==> src/rtl/i2c_regmap_pkg.sv <==
// Shared types and constants for the I2C register-map controller.
package i2c_regmap_pkg;

    typedef enum logic [1:0] {
        ST_IDLE = 2'd0,
        ST_PTR  = 2'd1,
        ST_WR   = 2'd2,
        ST_RD   = 2'd3
    } state_t;

    localparam logic [7:0] TX_IDLE_BYTE = 8'hFF;
    localparam logic [7:0] REG_RESET    = 8'h00;

endpackage

==> src/rtl/i2c_regmap_ctrl_if.sv <==
// Bundle of peripheral byte events, fabric register port and write-event outputs.
interface i2c_regmap_ctrl_if #(
    parameter int unsigned NUM_REGS = 16
);
    localparam int unsigned PTR_W = $clog2(NUM_REGS);

    logic             i2c_start;
    logic             i2c_rw;
    logic             i2c_stop;
    logic             i2c_rx_valid;
    logic [7:0]       i2c_rx_data;
    logic             i2c_tx_req;
    logic [7:0]       i2c_tx_data;
    logic             i2c_tx_valid;
    logic [PTR_W-1:0] reg_addr;
    logic             reg_we;
    logic [7:0]       reg_wdata;
    logic             reg_ready;
    logic [7:0]       reg_rdata;
    logic             wr_event;
    logic [PTR_W-1:0] wr_event_addr;

    modport slave (
        input  i2c_start, i2c_rw, i2c_stop, i2c_rx_valid, i2c_rx_data, i2c_tx_req,
        input  reg_addr, reg_we, reg_wdata,
        output i2c_tx_data, i2c_tx_valid, reg_ready, reg_rdata, wr_event, wr_event_addr
    );

    modport master (
        output i2c_start, i2c_rw, i2c_stop, i2c_rx_valid, i2c_rx_data, i2c_tx_req,
        output reg_addr, reg_we, reg_wdata,
        input  i2c_tx_data, i2c_tx_valid, reg_ready, reg_rdata, wr_event, wr_event_addr
    );

endinterface

==> src/rtl/i2c_regmap_ram.sv <==
// NUM_REGS x 8 register file: one prioritised write port (I2C over fabric) and two
// registered read ports. Reads return the pre-write value on a same-cycle collision.
module i2c_regmap_ram
    import i2c_regmap_pkg::*;
#(
    parameter int unsigned NUM_REGS = 16,
    parameter int unsigned PTR_W    = $clog2(NUM_REGS)
) (
    input  logic             clk,
    input  logic             rst,
    input  logic             i_i2c_we,
    input  logic [PTR_W-1:0] i_i2c_waddr,
    input  logic [7:0]       i_i2c_wdata,
    input  logic             i_fab_we,
    input  logic [PTR_W-1:0] i_fab_waddr,
    input  logic [7:0]       i_fab_wdata,
    input  logic             i_i2c_re,
    input  logic             i_i2c_idle,
    input  logic [PTR_W-1:0] i_i2c_raddr,
    input  logic [PTR_W-1:0] i_fab_raddr,
    output logic [7:0]       o_i2c_rdata,
    output logic [7:0]       o_fab_rdata
);

    logic [7:0] r_mem [NUM_REGS];
    logic [7:0] r_i2c_rdata;
    logic [7:0] r_fab_rdata;

    always_ff @(posedge clk) begin
        if (rst) begin
            for (int i = 0; i < int'(NUM_REGS); i++) begin
                r_mem[i] <= REG_RESET;
            end
            r_i2c_rdata <= TX_IDLE_BYTE;
            r_fab_rdata <= REG_RESET;
        end else begin
            if (i_i2c_we) begin
                r_mem[i_i2c_waddr] <= i_i2c_wdata;
            end else if (i_fab_we) begin
                r_mem[i_fab_waddr] <= i_fab_wdata;
            end

            // I2C read port holds its byte between requests; non-RD requests get the idle byte
            if (i_i2c_re) begin
                r_i2c_rdata <= r_mem[i_i2c_raddr];
            end else if (i_i2c_idle) begin
                r_i2c_rdata <= TX_IDLE_BYTE;
            end

            r_fab_rdata <= r_mem[i_fab_raddr];
        end
    end

    assign o_i2c_rdata = r_i2c_rdata;
    assign o_fab_rdata = r_fab_rdata;

endmodule

==> src/rtl/i2c_regmap_ctrl.sv <==
// I2C transaction sequencer: pointer load, register write/read with optional auto-increment.
// Build option: define REGMAP_AUTOINC_EN to advance the pointer after each WR/RD byte.
module i2c_regmap_ctrl
    import i2c_regmap_pkg::*;
#(
    parameter int unsigned NUM_REGS = 16
) (
    input  logic            clk,
    input  logic            rst,
    i2c_regmap_ctrl_if.slave bus
);

    localparam int unsigned PTR_W = $clog2(NUM_REGS);

`ifdef REGMAP_AUTOINC_EN
    localparam bit AUTOINC = 1'b1;
`else
    localparam bit AUTOINC = 1'b0;
`endif

    state_t           r_state;
    logic [PTR_W-1:0] r_ptr;
    logic             r_wr_event;
    logic [PTR_W-1:0] r_wr_event_addr;
    logic             r_tx_valid;

    logic             w_in_rd;
    logic             w_tx_hit;
    logic             w_tx_idle;
    logic             w_i2c_we;
    logic             w_ptr_load;
    logic             w_reg_ready;
    logic             w_fab_we;
    logic [PTR_W-1:0] w_ptr_inc;
    logic [7:0]       w_i2c_rdata;
    logic [7:0]       w_fab_rdata;

    assign w_in_rd     = (r_state == ST_RD);
    assign w_tx_hit    = bus.i2c_tx_req & w_in_rd;
    assign w_tx_idle   = bus.i2c_tx_req & ~w_in_rd;
    // A START in the same cycle as a payload byte discards the byte
    assign w_i2c_we    = (r_state == ST_WR) & bus.i2c_rx_valid & ~bus.i2c_start;
    assign w_ptr_load  = (r_state == ST_PTR) & bus.i2c_rx_valid & ~bus.i2c_start;
    assign w_reg_ready = ~((r_state == ST_WR) & bus.i2c_rx_valid);
    assign w_fab_we    = bus.reg_we & w_reg_ready;
    assign w_ptr_inc   = AUTOINC ? (r_ptr + PTR_W'(1)) : r_ptr;

    always_ff @(posedge clk) begin
        if (rst) begin
            r_state         <= ST_IDLE;
            r_ptr           <= '0;
            r_wr_event      <= 1'b0;
            r_wr_event_addr <= '0;
            r_tx_valid      <= 1'b0;
        end else begin
            r_wr_event <= w_i2c_we;
            r_tx_valid <= bus.i2c_tx_req;
            if (w_i2c_we) begin
                r_wr_event_addr <= r_ptr;
            end

            // START overrides everything; STOP is applied after the byte of the same cycle
            if (bus.i2c_start) begin
                r_state <= bus.i2c_rw ? ST_RD : ST_PTR;
            end else if (bus.i2c_stop) begin
                r_state <= ST_IDLE;
            end else if (w_ptr_load) begin
                r_state <= ST_WR;
            end

            if (w_ptr_load) begin
                r_ptr <= bus.i2c_rx_data[PTR_W-1:0];
            end else if (w_i2c_we || w_tx_hit) begin
                r_ptr <= w_ptr_inc;
            end
        end
    end

    i2c_regmap_ram #(
        .NUM_REGS (NUM_REGS),
        .PTR_W    (PTR_W)
    ) u_ram (
        .clk         (clk),
        .rst         (rst),
        .i_i2c_we    (w_i2c_we),
        .i_i2c_waddr (r_ptr),
        .i_i2c_wdata (bus.i2c_rx_data),
        .i_fab_we    (w_fab_we),
        .i_fab_waddr (bus.reg_addr),
        .i_fab_wdata (bus.reg_wdata),
        .i_i2c_re    (w_tx_hit),
        .i_i2c_idle  (w_tx_idle),
        .i_i2c_raddr (r_ptr),
        .i_fab_raddr (bus.reg_addr),
        .o_i2c_rdata (w_i2c_rdata),
        .o_fab_rdata (w_fab_rdata)
    );

    assign bus.i2c_tx_data   = w_i2c_rdata;
    assign bus.i2c_tx_valid  = r_tx_valid;
    assign bus.reg_ready     = w_reg_ready;
    assign bus.reg_rdata     = w_fab_rdata;
    assign bus.wr_event      = r_wr_event;
    assign bus.wr_event_addr = r_wr_event_addr;

endmodule

==> src/flat_wrapper.sv <==
// flat-port wrapper written by rule: the top's interface ports become plain ports
module i2c_regmap_ctrl_flat import i2c_regmap_pkg::*;
#(
    parameter int unsigned NUM_REGS = 16
)
  (clk, rst, bus_i2c_start, bus_i2c_rw, bus_i2c_stop, bus_i2c_rx_valid, bus_i2c_rx_data, bus_i2c_tx_req, bus_reg_addr, bus_reg_we, bus_reg_wdata, bus_i2c_tx_data, bus_i2c_tx_valid, bus_reg_ready, bus_reg_rdata, bus_wr_event, bus_wr_event_addr);
  i2c_regmap_ctrl_if #(.NUM_REGS(NUM_REGS)) bus_i ();
  input  logic clk;
  input  logic rst;
  input wire logic [$bits(bus_i.i2c_start)-1:0] bus_i2c_start;
  input wire logic [$bits(bus_i.i2c_rw)-1:0] bus_i2c_rw;
  input wire logic [$bits(bus_i.i2c_stop)-1:0] bus_i2c_stop;
  input wire logic [$bits(bus_i.i2c_rx_valid)-1:0] bus_i2c_rx_valid;
  input wire logic [$bits(bus_i.i2c_rx_data)-1:0] bus_i2c_rx_data;
  input wire logic [$bits(bus_i.i2c_tx_req)-1:0] bus_i2c_tx_req;
  input wire logic [$bits(bus_i.reg_addr)-1:0] bus_reg_addr;
  input wire logic [$bits(bus_i.reg_we)-1:0] bus_reg_we;
  input wire logic [$bits(bus_i.reg_wdata)-1:0] bus_reg_wdata;
  output wire logic [$bits(bus_i.i2c_tx_data)-1:0] bus_i2c_tx_data;
  output wire logic [$bits(bus_i.i2c_tx_valid)-1:0] bus_i2c_tx_valid;
  output wire logic [$bits(bus_i.reg_ready)-1:0] bus_reg_ready;
  output wire logic [$bits(bus_i.reg_rdata)-1:0] bus_reg_rdata;
  output wire logic [$bits(bus_i.wr_event)-1:0] bus_wr_event;
  output wire logic [$bits(bus_i.wr_event_addr)-1:0] bus_wr_event_addr;
  assign bus_i.i2c_start = bus_i2c_start;
  assign bus_i.i2c_rw = bus_i2c_rw;
  assign bus_i.i2c_stop = bus_i2c_stop;
  assign bus_i.i2c_rx_valid = bus_i2c_rx_valid;
  assign bus_i.i2c_rx_data = bus_i2c_rx_data;
  assign bus_i.i2c_tx_req = bus_i2c_tx_req;
  assign bus_i.reg_addr = bus_reg_addr;
  assign bus_i.reg_we = bus_reg_we;
  assign bus_i.reg_wdata = bus_reg_wdata;
  assign bus_i2c_tx_data = bus_i.i2c_tx_data;
  assign bus_i2c_tx_valid = bus_i.i2c_tx_valid;
  assign bus_reg_ready = bus_i.reg_ready;
  assign bus_reg_rdata = bus_i.reg_rdata;
  assign bus_wr_event = bus_i.wr_event;
  assign bus_wr_event_addr = bus_i.wr_event_addr;
  i2c_regmap_ctrl #(.NUM_REGS(NUM_REGS)) u_core (.clk(clk), .rst(rst), .bus(bus_i));
endmodule
==> config.mk <==
export PLATFORM = asap7
export DESIGN_NAME = i2c_regmap_ctrl_flat
export DESIGN_NICKNAME = d
export VERILOG_FILES = /design/src/rtl/i2c_regmap_pkg.sv /design/src/rtl/i2c_regmap_ctrl_if.sv /design/src/rtl/i2c_regmap_ram.sv /design/src/rtl/i2c_regmap_ctrl.sv /design/src/flat_wrapper.sv
export SDC_FILE = /design/constraint.sdc
export NUM_CORES = 1
export LEC_CHECK = 0
export BUFFER_PORTS_ARGS = -buffer_cell BUFx2_ASAP7_75t_R
export CELL_PAD_IN_SITES_DETAIL_PLACEMENT = 0
export CELL_PAD_IN_SITES_GLOBAL_PLACEMENT = 1
export CORE_ASPECT_RATIO = 1.4
export CORE_MARGIN = 2
export CORE_UTILIZATION = 25
export CORNER = TC
export DETAILED_ROUTE_END_ITERATION = 10
export GPL_TIMING_DRIVEN = 1
export PLACE_DENSITY_LB_ADDON = 0.1
export SYNTH_ARGS = -nofsm -noshare
export SYNTH_HDL_FRONTEND = slang
export SYNTH_SLANG_ARGS = --single-unit
export TNS_END_PERCENT = 1
==> constraint.sdc <==
# times in ps, capacitances in fF
create_clock -name clk -period 550 [get_ports clk]
set_clock_uncertainty 20 [all_clocks]
set_input_delay 82.5 -clock clk [delete_from_list [all_inputs] [get_ports clk]]
set_output_delay 82.5 -clock clk [all_outputs]
set_load 10 [all_outputs]
==> impl_metrics.env, run 1 <==
export IMPL_clock_root_buffer="BUFx8"
export IMPL_period_needed_ps=424.7
export IMPL_grt_pass1_vias=9068
export IMPL_timing_fmax_mhz=2355
export IMPL_whs_ps=10.27
export IMPL_grt_max_degree=72
export IMPL_synth_async_reset_ratio_pct=0
export IMPL_diodes=0
export IMPL_drtIter0Drc=211
export IMPL_grt_pass1_wl_mm=6.333
export IMPL_via_count=10470
export IMPL_yosysUniqueCellTypes=27
export IMPL_pwr_density_cell_mw_per_mm2=6427
export IMPL_antenna_left=0
export IMPL_finalSetupViolCount=0
export IMPL_dp_hpwl_mm=3.345
export IMPL_cp_start_kind="flop"
export IMPL_rr_endpoint="u_core.u_ram.r_mem[2][7]"
export IMPL_clk_pin_slew_ps=14
export IMPL_layout_drive_gt1_share_pct=38.56
export IMPL_area_growth_pct=10.12
export IMPL_worst_slack_ps=125.3
export IMPL_wl_m3_mm=2.367
export IMPL_outcome="finished clean"
export IMPL_m2_length_mm=1.859
export IMPL_hold_viol_final=0
export IMPL_cts_made_buffers=17
export IMPL_final_util_pct=27.81
export IMPL_ys_flop_type="DFFHQNx1"
export IMPL_vias_per_cell=7.857
export IMPL_ys_seq_area_share_pct=34.04
export IMPL_dieArea_um2=754.3
export IMPL_core_um2=542.8
export IMPL_synth_fp_nets=1133
export IMPL_finalInstanceArea_um2=150.9
export IMPL_cts_tree="built"
export IMPL_syn_inst=1105
export IMPL_cp_data_required_time_ps=595
export IMPL_end_kind="flop"
export IMPL_ff2ff_path_depth=5
export IMPL_die_w_um=23.79
export IMPL_ys_ff_latch=160
export IMPL_placedCellCount=1298
export IMPL_postPlaceCellArea_um2=142.5
export IMPL_synth_avg_cell_area_um2=0.1241
export IMPL_start_util_pct=25.25
export IMPL_final_common_cell="OA211x2"
export IMPL_dr_pass1_iters=4
export IMPL_avgRoutedWirePerCell_um=3.404
export IMPL_nets=1143
export IMPL_insertion_delay_ps=82
export IMPL_yosysWarnings=1
export IMPL_dr_wl_m4_um=205
export IMPL_rsz0062_at_grt="false"
export IMPL_maxUsedRoutingLayer="M5"
export IMPL_vdd_drop_max_uv=2531
export IMPL_hold_class="in -> reg"
export IMPL_cts_sinks=160
export IMPL_rows=102
export IMPL_hold_depth=3
export IMPL_routabilityCongestion=0.5691
export IMPL_ioPinCount=51
export IMPL_grt_total_usage_pct=7.167
export IMPL_fin_tns_setup_ps=0
export IMPL_portBuffers=50
export IMPL_netlist_area_um2=137.1
export IMPL_nFillCells=2463
export IMPL_drc=0
export IMPL_r2r_start="u_core.r_state[1]"
export IMPL_critPathMaxFanout=16
export IMPL_cp_data_arrival_time_ps=469
export IMPL_min_from="bus_i2c_stop"
export IMPL_place_ws_ps=100.3
export IMPL_fin_cells=1332
export IMPL_routed_wl_mm=4.534
export IMPL_layout_common_cells="174 x OA211x2, 158 x DFFHQNx1, 116 x INVx1"
export IMPL_h_tree_depth=4
export IMPL_slew_viol_final=0
export IMPL_grt_ovfl_total=0
export IMPL_die_y_um=31.71
export IMPL_cts_buffer_depth=2
export IMPL_worst_slew_pin_slew_ps=216.9
export IMPL_worst_setup_path_type="reg -> reg"
export IMPL_max_cap_violations=0
export IMPL_finalCritPeriodShare_pct=77.21
export IMPL_total_power_mw=0.9702
export IMPL_r2r_setup_slack_ps=125
export IMPL_p_leak_nw=146.4
export IMPL_whs_endpoint="u_core.r_state[0]"
export IMPL_relSlewSlack_pct=32.22
worst max path at each step:
stage | from | cells after the start | to
floorplan | rst | 7 | u_core.u_ram.r_mem[7][0]
global placement | bus_reg_addr[1] | 5 | u_core.u_ram.r_mem[12][7]
detailed placement | bus_reg_addr[1] | 5 | u_core.u_ram.r_mem[12][7]
CTS | u_core.r_state[1] | 5 | u_core.u_ram.r_mem[13][2]
global route | u_core.r_state[1] | 5 | u_core.u_ram.r_mem[0][7]
finish | u_core.r_state[1] | 5 | u_core.u_ram.r_mem[2][7]
what timing repair did:
action,4_1_cts,5_1_grt
endpoints found under the setup margin,0,0
endpoints found under the hold margin,2,0
resized for setup,0,0
setup buffers,0,0
hold buffers,2,0
cells in the mapped netlist, drive strengths merged (10+ instances only):
cell type / count / area share [%]
NAND2: 116 / 7.7
NOR2: 10 / 0.64
INV: 116 / 3.7
OA21: 85 / 6.3
OR4: 15 / 1.1
OA211: 174 / 15
AO21: 54 / 3.4
AOI21: 73 / 6.2
DFFHQN: 160 / 34
BUF: 80 / 4.4
AND3: 16 / 1.0
OR3: 40 / 2.6
OAI21: 72 / 6.1
AND2: 54 / 3.5
AOI22: 16 / 1.7
cell families (layout without fill, tap and decap cells):
kind of cell           after synthesis  in the layout  share of synthesized area (%)
buffers and inverters              196            219                          8.137
DFF                                160            160                          34.04
and+or+nand+nor                    262            262                          17.30
AOI/OAI and AO/OA                  487            487                          40.52
critical path: stages, from the launching register on:
cell and delay (ps):
DFFHQNx1 67, INVx1 30, AOI211x1 87, BUFx3 55
AOI22x1 84, OA21x2 50
power by group:
part	switching, mW	total (mW)	internal [mW]
logic	0.0798	0.132	0.0523
clock network	0.156	0.467	0.311
registers	0.00949	0.370	0.361
per-layer routing:
metal | up-vias | global-route usage, %
M1 | 3945 | -
M2 | 6063 | 15.98
M3 | 406 | 15.42
M4 | 52 | 1.288
M5 | 0 | 1.849
M6 | 0 | 0
M7 | - | 0
sequential cells by signal, indices dropped and copies added (netlist names), named ones only:
register                  flops
u_core.u_ram.r_mem          128
u_core.bus.i2c_tx_valid       1
u_core.u_ram.o_i2c_rdata      8
u_core.r_state                2
u_core.u_ram.o_fab_rdata      8
u_core.bus.wr_event           1
u_core.bus.wr_event_addr      4
u_core.r_ptr                  4
layout make-up:
cell class,instances,area [um2],area share [%]
Clock buffer,29,8.077,5.351
Tap cell,204,5.949,3.941
Sequential cell,160,46.69,30.93
Inverter,116,5.074,3.361
Timing Repair Buffer,71,5.672,3.757
Clock inverter,3,0.2187,0.1449
Multi-Input combinational cell,749,79.27,52.52
Note: power is estimated with default switching activity, not from simulation.
==> run 2: changes to the inputs <==
clock period = 380 ps   (was 550 ps; I/O delays follow)
==> run 2 against run 1 <==
- combinational power is 48% higher
- wire length is 0.18% lower
- final cell count is 1.6% higher
- sequential power is 45% higher
- clock-buffer cell count is 1 higher
- non-clock buffer count is 21 higher
- worst setup slack worse by 87 ps
- utilization is 0.45 points higher
- design area is 1.6% higher
- register-to-register slack worse by 87 ps
- largest power group unchanged
==> impl_metrics.env, run 2 (same netlist as run 1, synthesis figures left out) <==
export IMPL_drtIter0Drc=229
export IMPL_h_tree_depth=4
export IMPL_hold_viol_final=0
export IMPL_antenna_left=0
export IMPL_vias_per_cell=7.759
export IMPL_routed_wl_mm=4.526
export IMPL_end_kind="flop"
export IMPL_cts_setup_buffers=0
export IMPL_die_y_um=31.71
export IMPL_regMostFlops="u_core.u_ram.r_mem"
export IMPL_m2_length_mm=1.864
export IMPL_pwr_density_cell_mw_per_mm2=9272
export IMPL_grt_ovfl_total=0
export IMPL_path_cells="INVx1 -> OR4x1 -> OR4x1 -> OA211x2 -> AOI21x1"
export IMPL_grt_total_usage_pct=7.153
export IMPL_whs_endpoint="u_core.bus.i2c_tx_valid"
export IMPL_cts_buffer_depth=2
export IMPL_final_common_cell="OA211x2"
export IMPL_period_needed_ps=342.1
export IMPL_fin_tns_setup_ps=0
export IMPL_r2r_setup_slack_ps=38
export IMPL_slowest_stage="OR4x1"
export IMPL_cp_slowest_stage_delay_ps=73
export IMPL_insertion_delay_ps=82
export IMPL_largest_reg_flops=128
export IMPL_rows=102
export IMPL_via_count=10500
export IMPL_hold_class="in -> reg"
export IMPL_finalCritPeriodShare_pct=90.01
export IMPL_outcome="finished clean"
export IMPL_grt_max_degree=78
export IMPL_clock_root_buffer="BUFx8"
export IMPL_r2r_start="u_core.r_state[0]"
export IMPL_avgRoutedWirePerCell_um=3.345
export IMPL_drc=0
export IMPL_cp_data_required_time_ps=422
export IMPL_worst_path_stages=5
export IMPL_cts_sinks=160
export IMPL_ff2ff_path_depth=5
export IMPL_hold_depth=3
export IMPL_total_power_mw=1.422
export IMPL_dr_pass1_iters=4
export IMPL_critPathMaxFanout=9
export IMPL_min_from="bus_i2c_tx_req"
export IMPL_cts_made_buffers=17
export IMPL_timing_fmax_mhz=2924
export IMPL_die_w_um=23.79
export IMPL_worst_setup_path_type="reg -> reg"
export IMPL_cts_resized=0
export IMPL_cp_common_cell="OR4x1"
export IMPL_start_util_pct=25.25
export IMPL_worst_slew_pin_slew_ps=233.4
export IMPL_grt_pass1_wl_mm=6.318
export IMPL_startpoint="u_core.r_state[0]"
export IMPL_dieArea_um2=754.3
export IMPL_area_growth_pct=11.90
export IMPL_core_um2=542.8
export IMPL_relSlewSlack_pct=27.07
export IMPL_rr_endpoint="u_core.u_ram.r_mem[7][1]"
export IMPL_dr_wl_m4_um=170
export IMPL_final_util_pct=28.26
export IMPL_routabilityCongestion=0.5584
export IMPL_cp_data_arrival_time_ps=384
export IMPL_ioPinCount=51
export IMPL_slew_viol_final=0
export IMPL_finalSetupViolCount=0
export IMPL_diodes=0
export IMPL_cts_tree="built"
export IMPL_clk_pin_slew_ps=14
export IMPL_grt_pass1_vias=9082
export IMPL_layout_drive_gt1_share_pct=39.69
export IMPL_critical_path_top_delay_family="simple AND/OR/NAND/NOR gates"
export IMPL_dp_hpwl_mm=3.306
export IMPL_max_cap_violations=0
export IMPL_rsz0062_at_grt="false"
export IMPL_wl_m3_mm=2.388
export IMPL_cp_start_kind="flop"
export IMPL_nets=1164
export IMPL_portBuffers=50
export IMPL_critPathBufInv=1
export IMPL_layout_common_cells="174 x OA211x2, 158 x DFFHQNx1, 116 x INVx1"
export IMPL_vdd_drop_max_uv=4104
export IMPL_p_leak_nw=151.1
-- run 2: worst max-delay path by stage --
stage / slack (ps) / to
6_report: 38 / u_core.u_ram.r_mem[7][1]
5_1_grt: 24 / u_core.u_ram.r_mem[10][5]
4_1_cts: 36 / u_core.u_ram.r_mem[10][1]
3_5_place_dp: 15 / u_core.u_ram.r_mem[7][2]
3_3_place_gp: 15 / u_core.u_ram.r_mem[7][2]
2_1_floorplan: 43 / u_core.u_ram.r_mem[15][7]
-- run 2: cell type report --
cell class	count	area, um2
flip-flops and latches	160	46.69
repair buffers	92	7.961
inverters	116	5.074
well taps	204	5.949
clock buffers	30	8.311
fillers	2499	389.4
multi-input cells	749	79.27
clock inverters	2	0.1458
-- run 2: timing repair --
item	in CTS	in global routing
hold buffers	7	0
endpoints found under the setup margin	0	0
endpoints found under the hold margin	5	0
-- run 2: stage by stage --
stage               cells  hold WS [ps]  cell area, um2  setup slack, ps
CTS                  1353         1.013           153.4            35.83
global placement     1314         47.11           144.4            15.08
detailed placement   1314         46.72           144.4            14.54
global route         1353         2.076           153.4            24.15
finish               1353         6.383           153.4            37.95
floorplan            1105         44.04           137.1            43.17
-- run 2: where the power goes --
part / internal (mW) / leakage, nW / switching (mW)
Clock: 0.464 / 13.1 / 0.226
Sequential: 0.522 / 35.3 / 0.0134
Combinational: 0.0787 / 103 / 0.117
-- run 2: routing by layer --
| layer | vias up | part of all wire [%] | track usage (%) |
|---|---|---|---|
| M5 | 0 | 2.3 | 1.865 |
| M3 | 363 | 53 | 15.59 |
| M2 | 6090 | 41 | 15.78 |
| M4 | 58 | 3.8 | 1.170 |
| M1 | 3987 | - | - |
| M7 | - | 0 | 0 |
| M6 | 0 | 0 | 0 |
-- run 2: worst reg2reg max path, delay by kind of cell, from the launching register on --
kind	cells	stage delay [ps]
and+or+nand+nor	2	142
buffers and inverters	1	19
DFF	1	72
AOI/OAI and AO/OA	2	71
